**src/rtl/id_stage.sv**
```systemverilog
// Instruction decode stage: decodes a 16-bit instruction, reads operands with writeback
// bypass, tracks pending destinations in a scoreboard and stalls on read-after-write hazards.
module id_stage #(
    parameter int unsigned STALL_W = 16
) (
    input  logic               clk,
    input  logic               rst_n,
    input  logic               in_valid,
    input  logic [15:0]        in_instr,
    output logic               in_ready,
    output logic [3:0]         ra,
    output logic [3:0]         rb,
    input  logic [7:0]         read_a,
    input  logic [7:0]         read_b,
    input  logic               wb_we,
    input  logic [3:0]         wb_wa,
    input  logic [7:0]         wb_wd,
    output logic               out_valid,
    input  logic               out_ready,
    output logic [3:0]         out_op,
    output logic [3:0]         out_rd,
    output logic [7:0]         out_a,
    output logic [7:0]         out_b,
    output logic               out_we,
    output logic [STALL_W-1:0] stall_cnt
);

    typedef enum logic [3:0] {
        OP_NOP = 4'h0,
        OP_LDI = 4'hF
    } op_e;

    logic [3:0]  op, rd, rs1, rs2;
    logic [7:0]  imm8;
    logic        uses_src, we_dec, hazard, accept;
    logic        blk1, blk2;
    logic [7:0]  opnd_a, opnd_b;
    logic [15:0] pending, pending_nxt;

    assign op   = in_instr[15:12];
    assign rd   = in_instr[11:8];
    assign rs1  = in_instr[7:4];
    assign rs2  = in_instr[3:0];
    assign imm8 = in_instr[7:0];
    assign ra   = rs1;
    assign rb   = rs2;

    assign uses_src = (op != OP_NOP) && (op != OP_LDI);
    assign we_dec   = (op != OP_NOP) && (rd != 4'd0);

    // A writeback landing this cycle unblocks its register because the operand is bypassed.
    assign blk1 = (rs1 != 4'd0) && pending[rs1] && !(wb_we && (wb_wa == rs1));
    assign blk2 = (rs2 != 4'd0) && pending[rs2] && !(wb_we && (wb_wa == rs2));

    assign hazard   = in_valid && uses_src && (blk1 || blk2);
    assign in_ready = (!out_valid || out_ready) && !hazard;
    assign accept   = in_valid && in_ready;

    always_comb begin
        opnd_a = '0;
        opnd_b = '0;
        if (op == OP_LDI) begin
            opnd_a = imm8;
        end else if (uses_src) begin
            if (rs1 == 4'd0)                    opnd_a = '0;
            else if (wb_we && (wb_wa == rs1))   opnd_a = wb_wd;
            else                                opnd_a = read_a;
            if (rs2 == 4'd0)                    opnd_b = '0;
            else if (wb_we && (wb_wa == rs2))   opnd_b = wb_wd;
            else                                opnd_b = read_b;
        end
    end

    // Clear is applied before set so a same-cycle set of the same register wins.
    always_comb begin
        pending_nxt = pending;
        if (wb_we && (wb_wa != 4'd0))
            pending_nxt[wb_wa] = 1'b0;
        if (accept && we_dec)
            pending_nxt[rd] = 1'b1;
        pending_nxt[0] = 1'b0;
    end

    always_ff @(posedge clk or negedge rst_n) begin
        if (!rst_n) begin
            pending <= '0;
        end else begin
            pending <= pending_nxt;
        end
    end

    always_ff @(posedge clk or negedge rst_n) begin
        if (!rst_n) begin
            out_valid <= 1'b0;
            out_op    <= '0;
            out_rd    <= '0;
            out_a     <= '0;
            out_b     <= '0;
            out_we    <= 1'b0;
        end else if (accept) begin
            out_valid <= 1'b1;
            out_op    <= op;
            out_rd    <= rd;
            out_a     <= opnd_a;
            out_b     <= opnd_b;
            out_we    <= we_dec;
        end else if (out_ready) begin
            out_valid <= 1'b0;
        end
    end

    always_ff @(posedge clk or negedge rst_n) begin
        if (!rst_n) begin
            stall_cnt <= '0;
        end else if (hazard && (stall_cnt != '1)) begin
            stall_cnt <= stall_cnt + STALL_W'(1);
        end
    end

endmodule
```
**config.mk**
```make
export PLATFORM = ihp-sg13g2
export DESIGN_NAME = id_stage
export DESIGN_NICKNAME = d
export VERILOG_FILES = /design/src/rtl/id_stage.sv
export SDC_FILE = /design/constraint.sdc
export NUM_CORES = 1
export LEC_CHECK = 0
export ABC_AREA = 1
export CORE_ASPECT_RATIO = 0.7
export CORE_UTILIZATION = 50
export CTS_CLUSTER_DIAMETER = 150
export DETAILED_ROUTE_END_ITERATION = 6
export DONT_BUFFER_PORTS = 1
export PLACE_DENSITY_LB_ADDON = 0.15
export RECOVER_POWER = 100
export SYNTH_ARGS = -nofsm -noshare
export SYNTH_HDL_FRONTEND = slang
export SYNTH_SLANG_ARGS = --single-unit
```
**constraint.sdc**
```tcl
create_clock -name clk -period 2 [get_ports clk]
set_input_delay 0.3 -clock clk [delete_from_list [all_inputs] [get_ports clk]]
set_output_delay 0.3 -clock clk [all_outputs]
set_load 0.05 [all_outputs]
```
Word-level counts from Yosys, hierarchy flattened
Index checks and enable logic that the tools add are counted.

Add/subtract/negate cells: 1. Magnitude comparators: 6. Eq/ne operators: 5. Mux-type cells: 20. Bitwise logic cells: 3. Reductions and logical operators: 31.

Operators with widths (number): 8-bit two-way mux (8); 16-bit two-way mux (2); 4-bit by 5-bit less-than comparator with 1-bit output (second input constant) (4); 4-bit nonzero test (5); 1-bit logical AND (17); 16-bit by 1-bit adder with 16-bit output (second input constant) (1); 16-bit bitwise AND (1); 16-bit inequality test (second input constant) (1); 16-bit inverter (1); 16-bit bitwise OR (1); 1-bit binary-select mux with 4-bit select (2); 1-bit demux with 4-bit select (2); 4-bit == test (2); 4-bit by 1-bit >= comparator with 1-bit output (second input constant) (2); 4-bit logical NOT (2); 1-bit two-way mux (6); 4-bit == test (second input constant) (1); 1-bit logical NOT (4); 4-bit inequality test (second input constant) (1); 1-bit logical OR (2); 2-bit nonzero test (1).

Register bits after elaboration: 57. Input bits: 49. Word-level logic and storage cells: 74.

Depth between registers and ports, before layout
Gate-level depths: netlist (run 1).

Depth in word-level cells: 11. Gate-level depth with buffers: 17. Mapped depth without buffers: 15.

Worst setup path before layout (run 1)
Ideal clock, no wire load.

Path kind: flip-flop to flip-flop. From: register stall_cnt[0]. To: register stall_cnt[4]. Setup time: 119 ps. Arrival: 1700 ps. Required time: 1881 ps. Path slack: 181 ps. Stages on the path, launching flop included: 13. Buffers on the path: 2. Clock period less this slack: 1819 ps. Path through: dfrbpq_1 nand2_2 nor3_2 nand4_1 nor3_2 nand3_1 nor3_2 nand3_1 buf_4 nand2_2 buf_16 nand2_2 nand2_2.

Cells in the longest elaborated chain, start to end: 2.

RTL lines: from (decl) (RTL line 25) `output logic [STALL_W-1:0] stall_cnt`; from (signal assigned) (RTL line 116) `stall_cnt <= stall_cnt + STALL_W'(1);`; branches (longest 2 deep; another with 16-bit by 1-bit adder with 16-bit output).

Several ways; the timed one is not identified. A chain may end at the register's enable or synchronous reset.

Worst setup path after layout (run 1)
From: register pending[14]. To: output port in_ready.

Cells in the longest elaborated chain, start to end: 8.

RTL lines: from (decl) (RTL line 38) `logic [15:0] pending, pending_nxt;`; from (signal assigned) (RTL line 88) `pending <= pending_nxt;`; 1-bit binary-select mux with 4-bit select (on tied branches) (RTL line 52, 53); 1-bit two-way mux (on tied branches) (RTL line 52, 53); 1-bit logical AND (on tied branches) (2 in a row) (RTL line 52, 53); 1-bit logical OR * (RTL line 55) `assign hazard = in_valid && uses_src && (blk1 || blk2);`; 1-bit logical AND * (RTL line 55); 1-bit logical NOT * (RTL line 56) `assign in_ready = (!out_valid || out_ready) && !hazard;`; 1-bit logical AND * (RTL line 56); to (decl) (RTL line 10) `output logic in_ready,`.

Every way passes the cells marked *; elsewhere a longest branch is shown, timed or not. The select of a mux whose other input is x is not followed.

==> impl_metrics.env, run 1 <==
export IMPL_synth_common_cells="nand2_1, o21ai_1, dfrbpq_1"
export IMPL_max_stage_delay_ps=350
export IMPL_h_tree_depth=4
export IMPL_criticalPathCategory="reg -> out"
export IMPL_fin_ws_ps=173
export IMPL_crit_end="in_ready"
export IMPL_die_area_mm2=0.0225
export IMPL_cp_start_kind="register"
export IMPL_port_buffers=0
export IMPL_worstSetupStartpoint="pending[14]"
export IMPL_ys_warn_count=1
export IMPL_slew_headroom_pct=85.0
export IMPL_grt_pass1_vias=3336
export IMPL_yosys_most_used_dff="dfrbpq_1"
export IMPL_routed_wl_um=14700
export IMPL_place_gp_congestion=0.526
export IMPL_cp_num_cells=10
export IMPL_ir_drop_v=0.00659
export IMPL_antenna_left=0
export IMPL_drt_iter0_markers=212
export IMPL_synth_most_common_cell="nand2_1"
export IMPL_grt_pass1_wl_um=22100
export IMPL_fin_util_pct=53.8
export IMPL_worstPathArrival_ps=1530
export IMPL_netlist_top_cells_area="dfrbpq_1, nand2_1, o21ai_1"
export IMPL_place_ws_ps=223
export IMPL_outcome="finished with violations"
export IMPL_syn_num_nets=546
export IMPL_whs_ps=76.8
export IMPL_critPathMaxFanout=8
export IMPL_r2r_end="stall_cnt[9]"
export IMPL_finalMaxSlewViolations=0
export IMPL_nNetsFinal=565
export IMPL_worst_path_dominant_cell_family="buffers and inverters"
export IMPL_drtPass1Iterations=5
export IMPL_viasPerCell=6.39
export IMPL_max_freq_mhz=547
export IMPL_power_density_mw_per_mm2=515
export IMPL_hpwlAfterDp_um=11400
export IMPL_cts_resized_gates=0
export IMPL_crit_chain="inv_1 -> a21oi_1 -> o21ai_1 -> nand2_1 -> nand2_1 -> nand2_1 -> nand3_1 -> nand2_1 -> a21oi_1 -> buf_1"
export IMPL_antenna_found_initial=0
export IMPL_well_tap_count=0
export IMPL_path_clk_slew_ps=30
export IMPL_vias=3328
export IMPL_synthToLayoutAreaGrowth_pct=5.38
export IMPL_hold_violations=0
export IMPL_cts_tree="done"
export IMPL_power_mw=3.57
export IMPL_track_usage_pct=8.84
export IMPL_r2r_cells=12
export IMPL_drive_gt1_share_pct=7.49
export IMPL_syn_instance_count=497
export IMPL_drv_cap=0
export IMPL_cp_slowest_cell="buf_1"
export IMPL_num_rows=25
export IMPL_die_h_um=131
export IMPL_rsz0062_at_grt="false"
export IMPL_worst_path_most_repeated_cell="nand2_1"
export IMPL_clk_latency_ps=330
export IMPL_cp_required_ps=1700
export IMPL_drv_fanout=1
export IMPL_violations="max-fanout violations"
export IMPL_clk_path_buf_depth=2
export IMPL_root_buffer="buf_4"
export IMPL_fin_setup_tns_ps=0
export IMPL_grt_max_degree=58
export IMPL_nFillCells=752
export IMPL_fin_skew_ps=5.90
export IMPL_cp_num_buf_inv=2
export IMPL_power_leakage_nw=403
export IMPL_core_mm2=0.0129
export IMPL_yosys_cell_types_count=22
export IMPL_ys_ff_latch=57
export IMPL_wl_per_cell_um=28.2
export IMPL_period_share_pct=91.4
export IMPL_endpoint_kind="output pin"
export IMPL_synth_top_area_cell="dfrbpq_1"
export IMPL_setup_viol=0
export IMPL_period_minus_slack_ps=1830
export IMPL_die_w_um=172
export IMPL_grt_remaining_overflow=0
export IMPL_syn_avg_cell_area_um2=13.2
export IMPL_reg2reg_slack_ps=210
export IMPL_cts_buffers=17
export IMPL_yosys_area_top_type_share_pct=42.5
export IMPL_synthesis_area_mm2=0.00657
export IMPL_seq_area_frac_synth_pct=42.5
export IMPL_tightest_slew_ps=377
export IMPL_drc=0
export IMPL_reg2reg_from="stall_cnt[1]"
export IMPL_initial_utilization_pct=51.0
export IMPL_hp_class="in -> async"
export IMPL_antenna_cells=0
export IMPL_io_pins=100
export IMPL_numClockSinks=57
==> cell families (layout without fill, tap and decap cells) <==
logic type / Yosys count / after routing / synth area share, %
compound gates: 71 / 71 / 9.86
xor+xnor: 11 / 11 / 2.43
buf+inv: 76 / 100 / 8.34
flops: 57 / 57 / 42.5
simple gates: 282 / 282 / 36.9
==> metal layers <==
| layer | track usage, % | wire [µm] |
|---|---|---|
| Metal2 | 19.0 | 6570 |
| Metal3 | 16.2 | 7690 |
| Metal4 | 0.374 | 409 |
| Metal5 | 0 | 0 |
==> worst min-delay path by stage <==
stage / to / start / cells past startpoint
CTS: out_op[1] / in_instr[13] / 2
global placement: pending[14] / pending[14] / 2
detailed placement: pending[14] / pending[14] / 2
floorplan: pending[14] / pending[14] / 2
global route: pending[7] / in_valid / 2
finish: out_op[0] / rst_n / 0
==> cells in the final DEF (no fill, tap or decap), drive strengths merged, types with 11 or more instances in the layout <==
master / n
a21oi: 11
dfrbpq: 57
o21ai: 58
buf: 54
nor2: 29
inv: 46
nand3: 50
nand2b: 21
nor2b: 16
nand2: 125
nand4: 22
==> timing repair <==
action / in CTS / in global routing
hold buffers: 0 / 0
setup buffers: 0 / 2
endpoints found under the setup margin: 0 / 13
==> layout make-up <==
class	instances	area (µm²)	share of cell area, %
inverter	39	212	3.07
clock inverter	7	38.1	0.550
multi-input combinational	364	3210	46.4
timing repair buffer	37	278	4.01
sequential	57	2790	40.3
clock buffer	17	392	5.66
==> state kept, by name, summed over array words and instances (netlist names) <==
signal	cells
out_op	4
out_valid	1
stall_cnt	16
out_a	8
out_rd	4
pending	15
out_we	1
out_b	8
==> power breakdown <==
group          internal, mW  switching [mW]  total [mW]
Sequential             1.83           0.290        2.12
Combinational         0.167           0.317       0.484
Clock                 0.611           0.351       0.963
Total                  2.61           0.958        3.57
==> metrics by stage <==
step | cell area (µm²) | std cells
after floorplan | 6570 | 497
after global placement | 6510 | 495
after detailed placement | 6510 | 495
after CTS | 6940 | 519
after global routing | 6930 | 521
final | 6930 | 521
(Power assumes the default switching activity.)
==> inputs of run 2 (changes only) <==
--- a/config.mk
+++ b/config.mk
@@ -6,8 +6,10 @@
 export NUM_CORES = 1
 export LEC_CHECK = 0
 export ABC_AREA = 1
+export CELL_PAD_IN_SITES_DETAIL_PLACEMENT = 1
+export CELL_PAD_IN_SITES_GLOBAL_PLACEMENT = 2
 export CORE_ASPECT_RATIO = 0.7
-export CORE_UTILIZATION = 50
+export CORE_UTILIZATION = 38
 export CTS_CLUSTER_DIAMETER = 150
 export DETAILED_ROUTE_END_ITERATION = 6
 export DONT_BUFFER_PORTS = 1
==> run 2 against run 1 <==
Effect of this change:
- the flow still finishes with violations (max-fanout violations)
- sequential share of layout area fell by 2.4 points
- sequential power barely moved
- via count fell by 0.99%
==> impl_metrics.env, run 2 (synthesis gave the netlist of run 1 again) <==
export IMPL_clk_latency_ps=290
export IMPL_tightest_slew_ps=379
export IMPL_antenna_cells=0
export IMPL_endpoint_kind="output pin"
export IMPL_cp_required_ps=1700
export IMPL_power_switching_mw=1.10
export IMPL_vias=3295
export IMPL_track_usage_pct=8.09
export IMPL_power_leakage_nw=561
export IMPL_criticalPathCategory="reg -> out"
export IMPL_grt_pass1_wl_um=25200
export IMPL_seqPwrFrac_pct=49.6
export IMPL_outcome="finished with violations"
export IMPL_ir_drop_v=0.0127
export IMPL_place_gp_congestion=0.521
export IMPL_reg2reg_slack_ps=250
export IMPL_setup_viol=0
export IMPL_grt_max_degree=58
export IMPL_antenna_found_initial=0
export IMPL_port_buffers=0
export IMPL_violations="max-fanout violations"
export IMPL_drtPass1Iterations=4
export IMPL_hp_class="in -> async"
export IMPL_drv_cap=0
export IMPL_gr_usage_metal2_pct=16.3
export IMPL_drt_iter0_markers=160
export IMPL_die_h_um=145
export IMPL_root_buffer="buf_8"
export IMPL_drive_gt1_share_pct=8.52
export IMPL_top_usage_layer="Metal2"
export IMPL_grt_use_metal4_pct=0
export IMPL_die_w_um=192
export IMPL_io_pins=100
export IMPL_hpwlAfterDp_um=13300
export IMPL_largest_register="stall_cnt"
export IMPL_drv_fanout=1
export IMPL_cts_tree="done"
export IMPL_fin_skew_ps=6.76
export IMPL_cts_buffers=17
export IMPL_viasPerCell=6.24
export IMPL_clock_power_share_pct=38.6
export IMPL_hold_violations=0
export IMPL_final_common_cell="nand2_1"
export IMPL_well_tap_count=0
export IMPL_num_rows=28
export IMPL_slew_headroom_pct=84.9
export IMPL_layout_common_cells="nand2_1, o21ai_1, dfrbpq_1"
export IMPL_grt_remaining_overflow=0
export IMPL_top_regs="stall_cnt x16, pending x15"
export IMPL_cp_start_kind="register"
export IMPL_period_minus_slack_ps=1790
export IMPL_gr_usage_metal3_pct=15.9
export IMPL_max_freq_mhz=558
export IMPL_synthToLayoutAreaGrowth_pct=12.1
export IMPL_fin_util_pct=44.5
export IMPL_path_clk_slew_ps=30
export IMPL_die_area_mm2=0.0279
export IMPL_period_share_pct=89.6
export IMPL_h_tree_depth=4
export IMPL_grt_pass1_vias=3542
export IMPL_nFillCells=1204
export IMPL_initial_utilization_pct=39.7
export IMPL_largest_reg_flops=16
export IMPL_nNetsFinal=572
export IMPL_critPathMaxFanout=4
export IMPL_worstPathArrival_ps=1490
export IMPL_numClockSinks=57
export IMPL_antenna_left=0
export IMPL_switching_share_pct=25.4
export IMPL_finalMaxSlewViolations=0
export IMPL_routed_wl_um=16600
export IMPL_rsz0062_at_grt="false"
export IMPL_clk_path_buf_depth=2
export IMPL_fin_setup_tns_ps=0
export IMPL_power_density_mw_per_mm2=585
export IMPL_cts_hold_repair_buffers=0
export IMPL_core_mm2=0.0166
export IMPL_comb_power_share_pct=11.9
export IMPL_drc=0
export IMPL_intPower_mw=3.21
export IMPL_wl_per_cell_um=31.4
run 2: cell types whose count changed in the layout (fill, tap and decap cells not counted), sizes merged:
cell	before	now
buf	54	61
run 2: repair_timing:
item	4_1_cts	5_1_grt
setup buffers	0	7
resized for setup	0	1
setup endpoints to repair	0	11
run 2: path summary, 6_finish.rpt:
path                            depth (start not counted)           end    startpoint
min in group clk                                        2     out_op[2]  in_instr[14]
worst max-delay path                                   10      in_ready   pending[14]
worst min-delay path                                    0  stall_cnt[8]         rst_n
worst max register to register                         12  stall_cnt[0]  stall_cnt[1]
max in group asynchronous                               0   pending[11]         rst_n
worst min register to register                          2   pending[12]   pending[12]
run 2: cell type report:
type	instances	area [µm²]	share of cell area [%]
inverter	39	212	2.88
clock buffer	17	749	10.2
clock inverter	7	38.1	0.517
sequential	57	2790	37.9
multi-input combinational	364	3220	43.7
timing repair buffer	44	352	4.78
run 2: through the flow:
| step | hold WS (ps) | setup WS (ps) | cell area (µm²) | cells | power (mW) |
|---|---|---|---|---|---|
| finish | 110 | 208 | 7360 | 528 | 4.31 |
| global route | 102 | 10.7 | 7360 | 528 | 4.46 |
| CTS | 105 | 58.0 | 7320 | 521 | 4.33 |
| detailed placement | 306 | 73.9 | 6530 | 497 | 2.65 |
| global placement | 300 | 213 | 6530 | 497 | 2.64 |
| floorplan | 271 | 181 | 6570 | 497 | 2.50 |
run 2: critical path, stage by stage, from the launching register on:
cell	delay, ps
dfrbpq_1	190
inv_1	80
a21oi_1	90
o21ai_1	60
nand2_1	70
nand2_1	40
nand2_1	50
nand3_1	40
nand2_1	130
a21oi_1	180
buf_1	260
run 2: power groups by stage:
| stage | Combinational, mW | Sequential (mW) | Clock (mW) |
|---|---|---|---|
| after floorplan | 0.336 | 2.17 | 0 |
| after global placement | 0.489 | 2.15 | 0 |
| after detailed placement | 0.505 | 2.15 | 0 |
| after CTS | 0.512 | 2.14 | 1.68 |
| after global routing | 0.572 | 2.16 | 1.74 |
| final | 0.511 | 2.13 | 1.66 |
run 2: layer usage:
layer   vias to the layer above  wire length (µm)
Metal1                     1716                 -
Metal2                     1552              7250
Metal5                        -                 6
Metal3                       25              9270
Metal4                        2                67
==> inputs of run 3 (changes only) <==
--- a/config.mk
+++ b/config.mk
@@ -9,7 +9,8 @@
 export CELL_PAD_IN_SITES_DETAIL_PLACEMENT = 1
 export CELL_PAD_IN_SITES_GLOBAL_PLACEMENT = 2
 export CORE_ASPECT_RATIO = 0.7
-export CORE_UTILIZATION = 38
+export CORE_UTILIZATION = 39
+export CTS_BUF_LIST = sg13g2_buf_4
 export CTS_CLUSTER_DIAMETER = 150
 export DETAILED_ROUTE_END_ITERATION = 6
 export DONT_BUFFER_PORTS = 1
==> run 3 against run 2 <==
Effect of this change:
- sequential power about the same
- cell count down 0.76%
- final area down 7.8%
- flip-flop and latch count unchanged
- maximum frequency down 0.21%
- register-to-register slack worse by 50 ps
- critical path type is now reg -> reg
- via count down 0.85%
- sequential share of layout area up 3.2 points
- the run still ends with max-fanout violations unresolved
==> impl_metrics.env, run 3 (synthesis gave the netlist of run 1 again) <==
export IMPL_outcome="finished with violations"
export IMPL_violations="max-fanout violations"
export IMPL_place_ws_ps=115
export IMPL_comb_power_share_pct=15.3
export IMPL_die_area_mm2=0.0273
export IMPL_worst_path_dominant_cell_family="simple AND/OR/NAND/NOR gates"
export IMPL_layout_common_cells="nand2_1, o21ai_1, dfrbpq_1"
export IMPL_drtPass1Iterations=4
export IMPL_clk_latency_ps=270
export IMPL_cts_hold_repair_buffers=0
export IMPL_fin_ws_ps=204
export IMPL_drv_cap=0
export IMPL_ir_drop_v=0.00450
export IMPL_drc=0
export IMPL_initial_utilization_pct=40.2
export IMPL_power_mw=3.22
export IMPL_final_common_cell="nand2_1"
export IMPL_period_share_pct=89.8
export IMPL_wl_per_cell_um=30.7
export IMPL_die_h_um=144
export IMPL_clock_power_share_pct=18.6
export IMPL_port_buffers=0
export IMPL_fin_setup_tns_ps=0
export IMPL_antenna_left=0
export IMPL_root_buffer="buf_4"
export IMPL_intPower_mw=2.32
export IMPL_criticalPathCategory="reg -> reg"
export IMPL_endpoint_kind="register"
export IMPL_hold_violations=0
export IMPL_hp_class="in -> async"
export IMPL_power_density_mw_per_mm2=475
export IMPL_place_gp_congestion=0.531
export IMPL_routed_wl_um=16100
export IMPL_core_mm2=0.0164
export IMPL_setup_viol=0
export IMPL_grt_max_degree=58
export IMPL_hpwlAfterDp_um=13300
export IMPL_path_clk_slew_ps=40
export IMPL_largest_reg_flops=16
export IMPL_max_stage_delay_ps=200
export IMPL_crit_chain="nand2_2 -> nor3_2 -> nand4_1 -> buf_1 -> nor3_2 -> nand3_1 -> nor3_2 -> nand3_1 -> buf_1 -> buf_1 -> nand3_1 -> nand2_2"
export IMPL_fin_cells=524
export IMPL_worstPathArrival_ps=1950
export IMPL_well_tap_count=0
export IMPL_io_pins=100
export IMPL_track_usage_pct=8.23
export IMPL_period_minus_slack_ps=1800
export IMPL_power_leakage_nw=570
export IMPL_fin_skew_ps=6.09
export IMPL_largest_register="stall_cnt"
export IMPL_drt_iter0_markers=292
export IMPL_seqPwrFrac_pct=66.2
export IMPL_die_w_um=190
export IMPL_cp_required_ps=2160
export IMPL_cts_tree="done"
export IMPL_nNetsFinal=568
export IMPL_max_freq_mhz=557
export IMPL_grt_remaining_overflow=0
export IMPL_nFillCells=1219
export IMPL_clk_path_buf_depth=2
export IMPL_drv_fanout=1
export IMPL_num_rows=28
export IMPL_grt_pass1_wl_um=24800
export IMPL_grt_pass1_vias=3569
export IMPL_finalMaxSlewViolations=0
export IMPL_cp_num_buf_inv=3
export IMPL_slew_headroom_pct=84.5
export IMPL_top_regs="stall_cnt x16, pending x15"
export IMPL_antenna_found_initial=0
export IMPL_tightest_slew_ps=389
export IMPL_placed_cells=499
export IMPL_drive_gt1_share_pct=6.87
export IMPL_viasPerCell=6.23
export IMPL_cp_start_kind="register"
export IMPL_h_tree_depth=4
export IMPL_critPathMaxFanout=7
export IMPL_cp_slowest_cell="dfrbpq_1"
export IMPL_rsz0062_at_grt="false"
export IMPL_switching_share_pct=28.1
export IMPL_synthToLayoutAreaGrowth_pct=3.31
export IMPL_cts_buffers=17
export IMPL_vias=3267
export IMPL_numClockSinks=57
export IMPL_antenna_cells=0
export IMPL_power_switching_mw=0.906
[run 3: final timing paths]
check,startpoint,endpoint,slack [ps],cells after the start
setup / recovery,stall_cnt[1],stall_cnt[6],200,12
min in group clk,in_valid,pending[10],130,2
hold / removal,rst_n,stall_cnt[8],130,0
setup reg to reg,stall_cnt[1],stall_cnt[6],200,12
hold reg to reg,pending[14],pending[14],300,2
max in group asynchronous,rst_n,stall_cnt[6],1820,0
[run 3: power by group through the flow]
stage / Clock, mW / Combinational (mW) / Sequential, mW
global placement: 0 / 0.480 / 2.15
detailed placement: 0 / 0.494 / 2.15
floorplan: 0 / 0.336 / 2.17
finish: 0.599 / 0.492 / 2.13
CTS: 0.616 / 0.496 / 2.14
global route: 0.668 / 0.557 / 2.15
[run 3: metrics by stage]
| stage | cell area, µm² | hold WS [ps] | utilization (%) |
|---|---|---|---|
| floorplan | 6570 | 271 | - |
| global placement | 6520 | 284 | 39.9 |
| detailed placement | 6520 | 295 | 39.9 |
| CTS | 6800 | 124 | 41.6 |
| global route | 6790 | 103 | 41.5 |
| finish | 6790 | 131 | 41.5 |
[run 3: layer usage]
metal | global-route usage (%) | vias to the layer above | wire length, µm
Metal1 | - | 1708 | -
Metal2 | 17.1 | 1535 | 7050
Metal3 | 15.9 | 24 | 8890
Metal4 | 0 | 0 | 138
Metal5 | 0 | - | 0
[run 3: what timing repair did]
item,CTS,global route
endpoints found under the hold margin,0,0
endpoints found under the setup margin,0,7
resized for setup,0,0
setup buffers,0,1
[run 3: area by class of cell]
type	instances	area [µm²]	area share, %
multi-input cells	364	3210	47.3
clock inverters	7	38.1	0.561
flip-flops and latches	57	2790	41.1
clock buffers	17	247	3.63
inverters	39	212	3.13
repair buffers	40	290	4.28
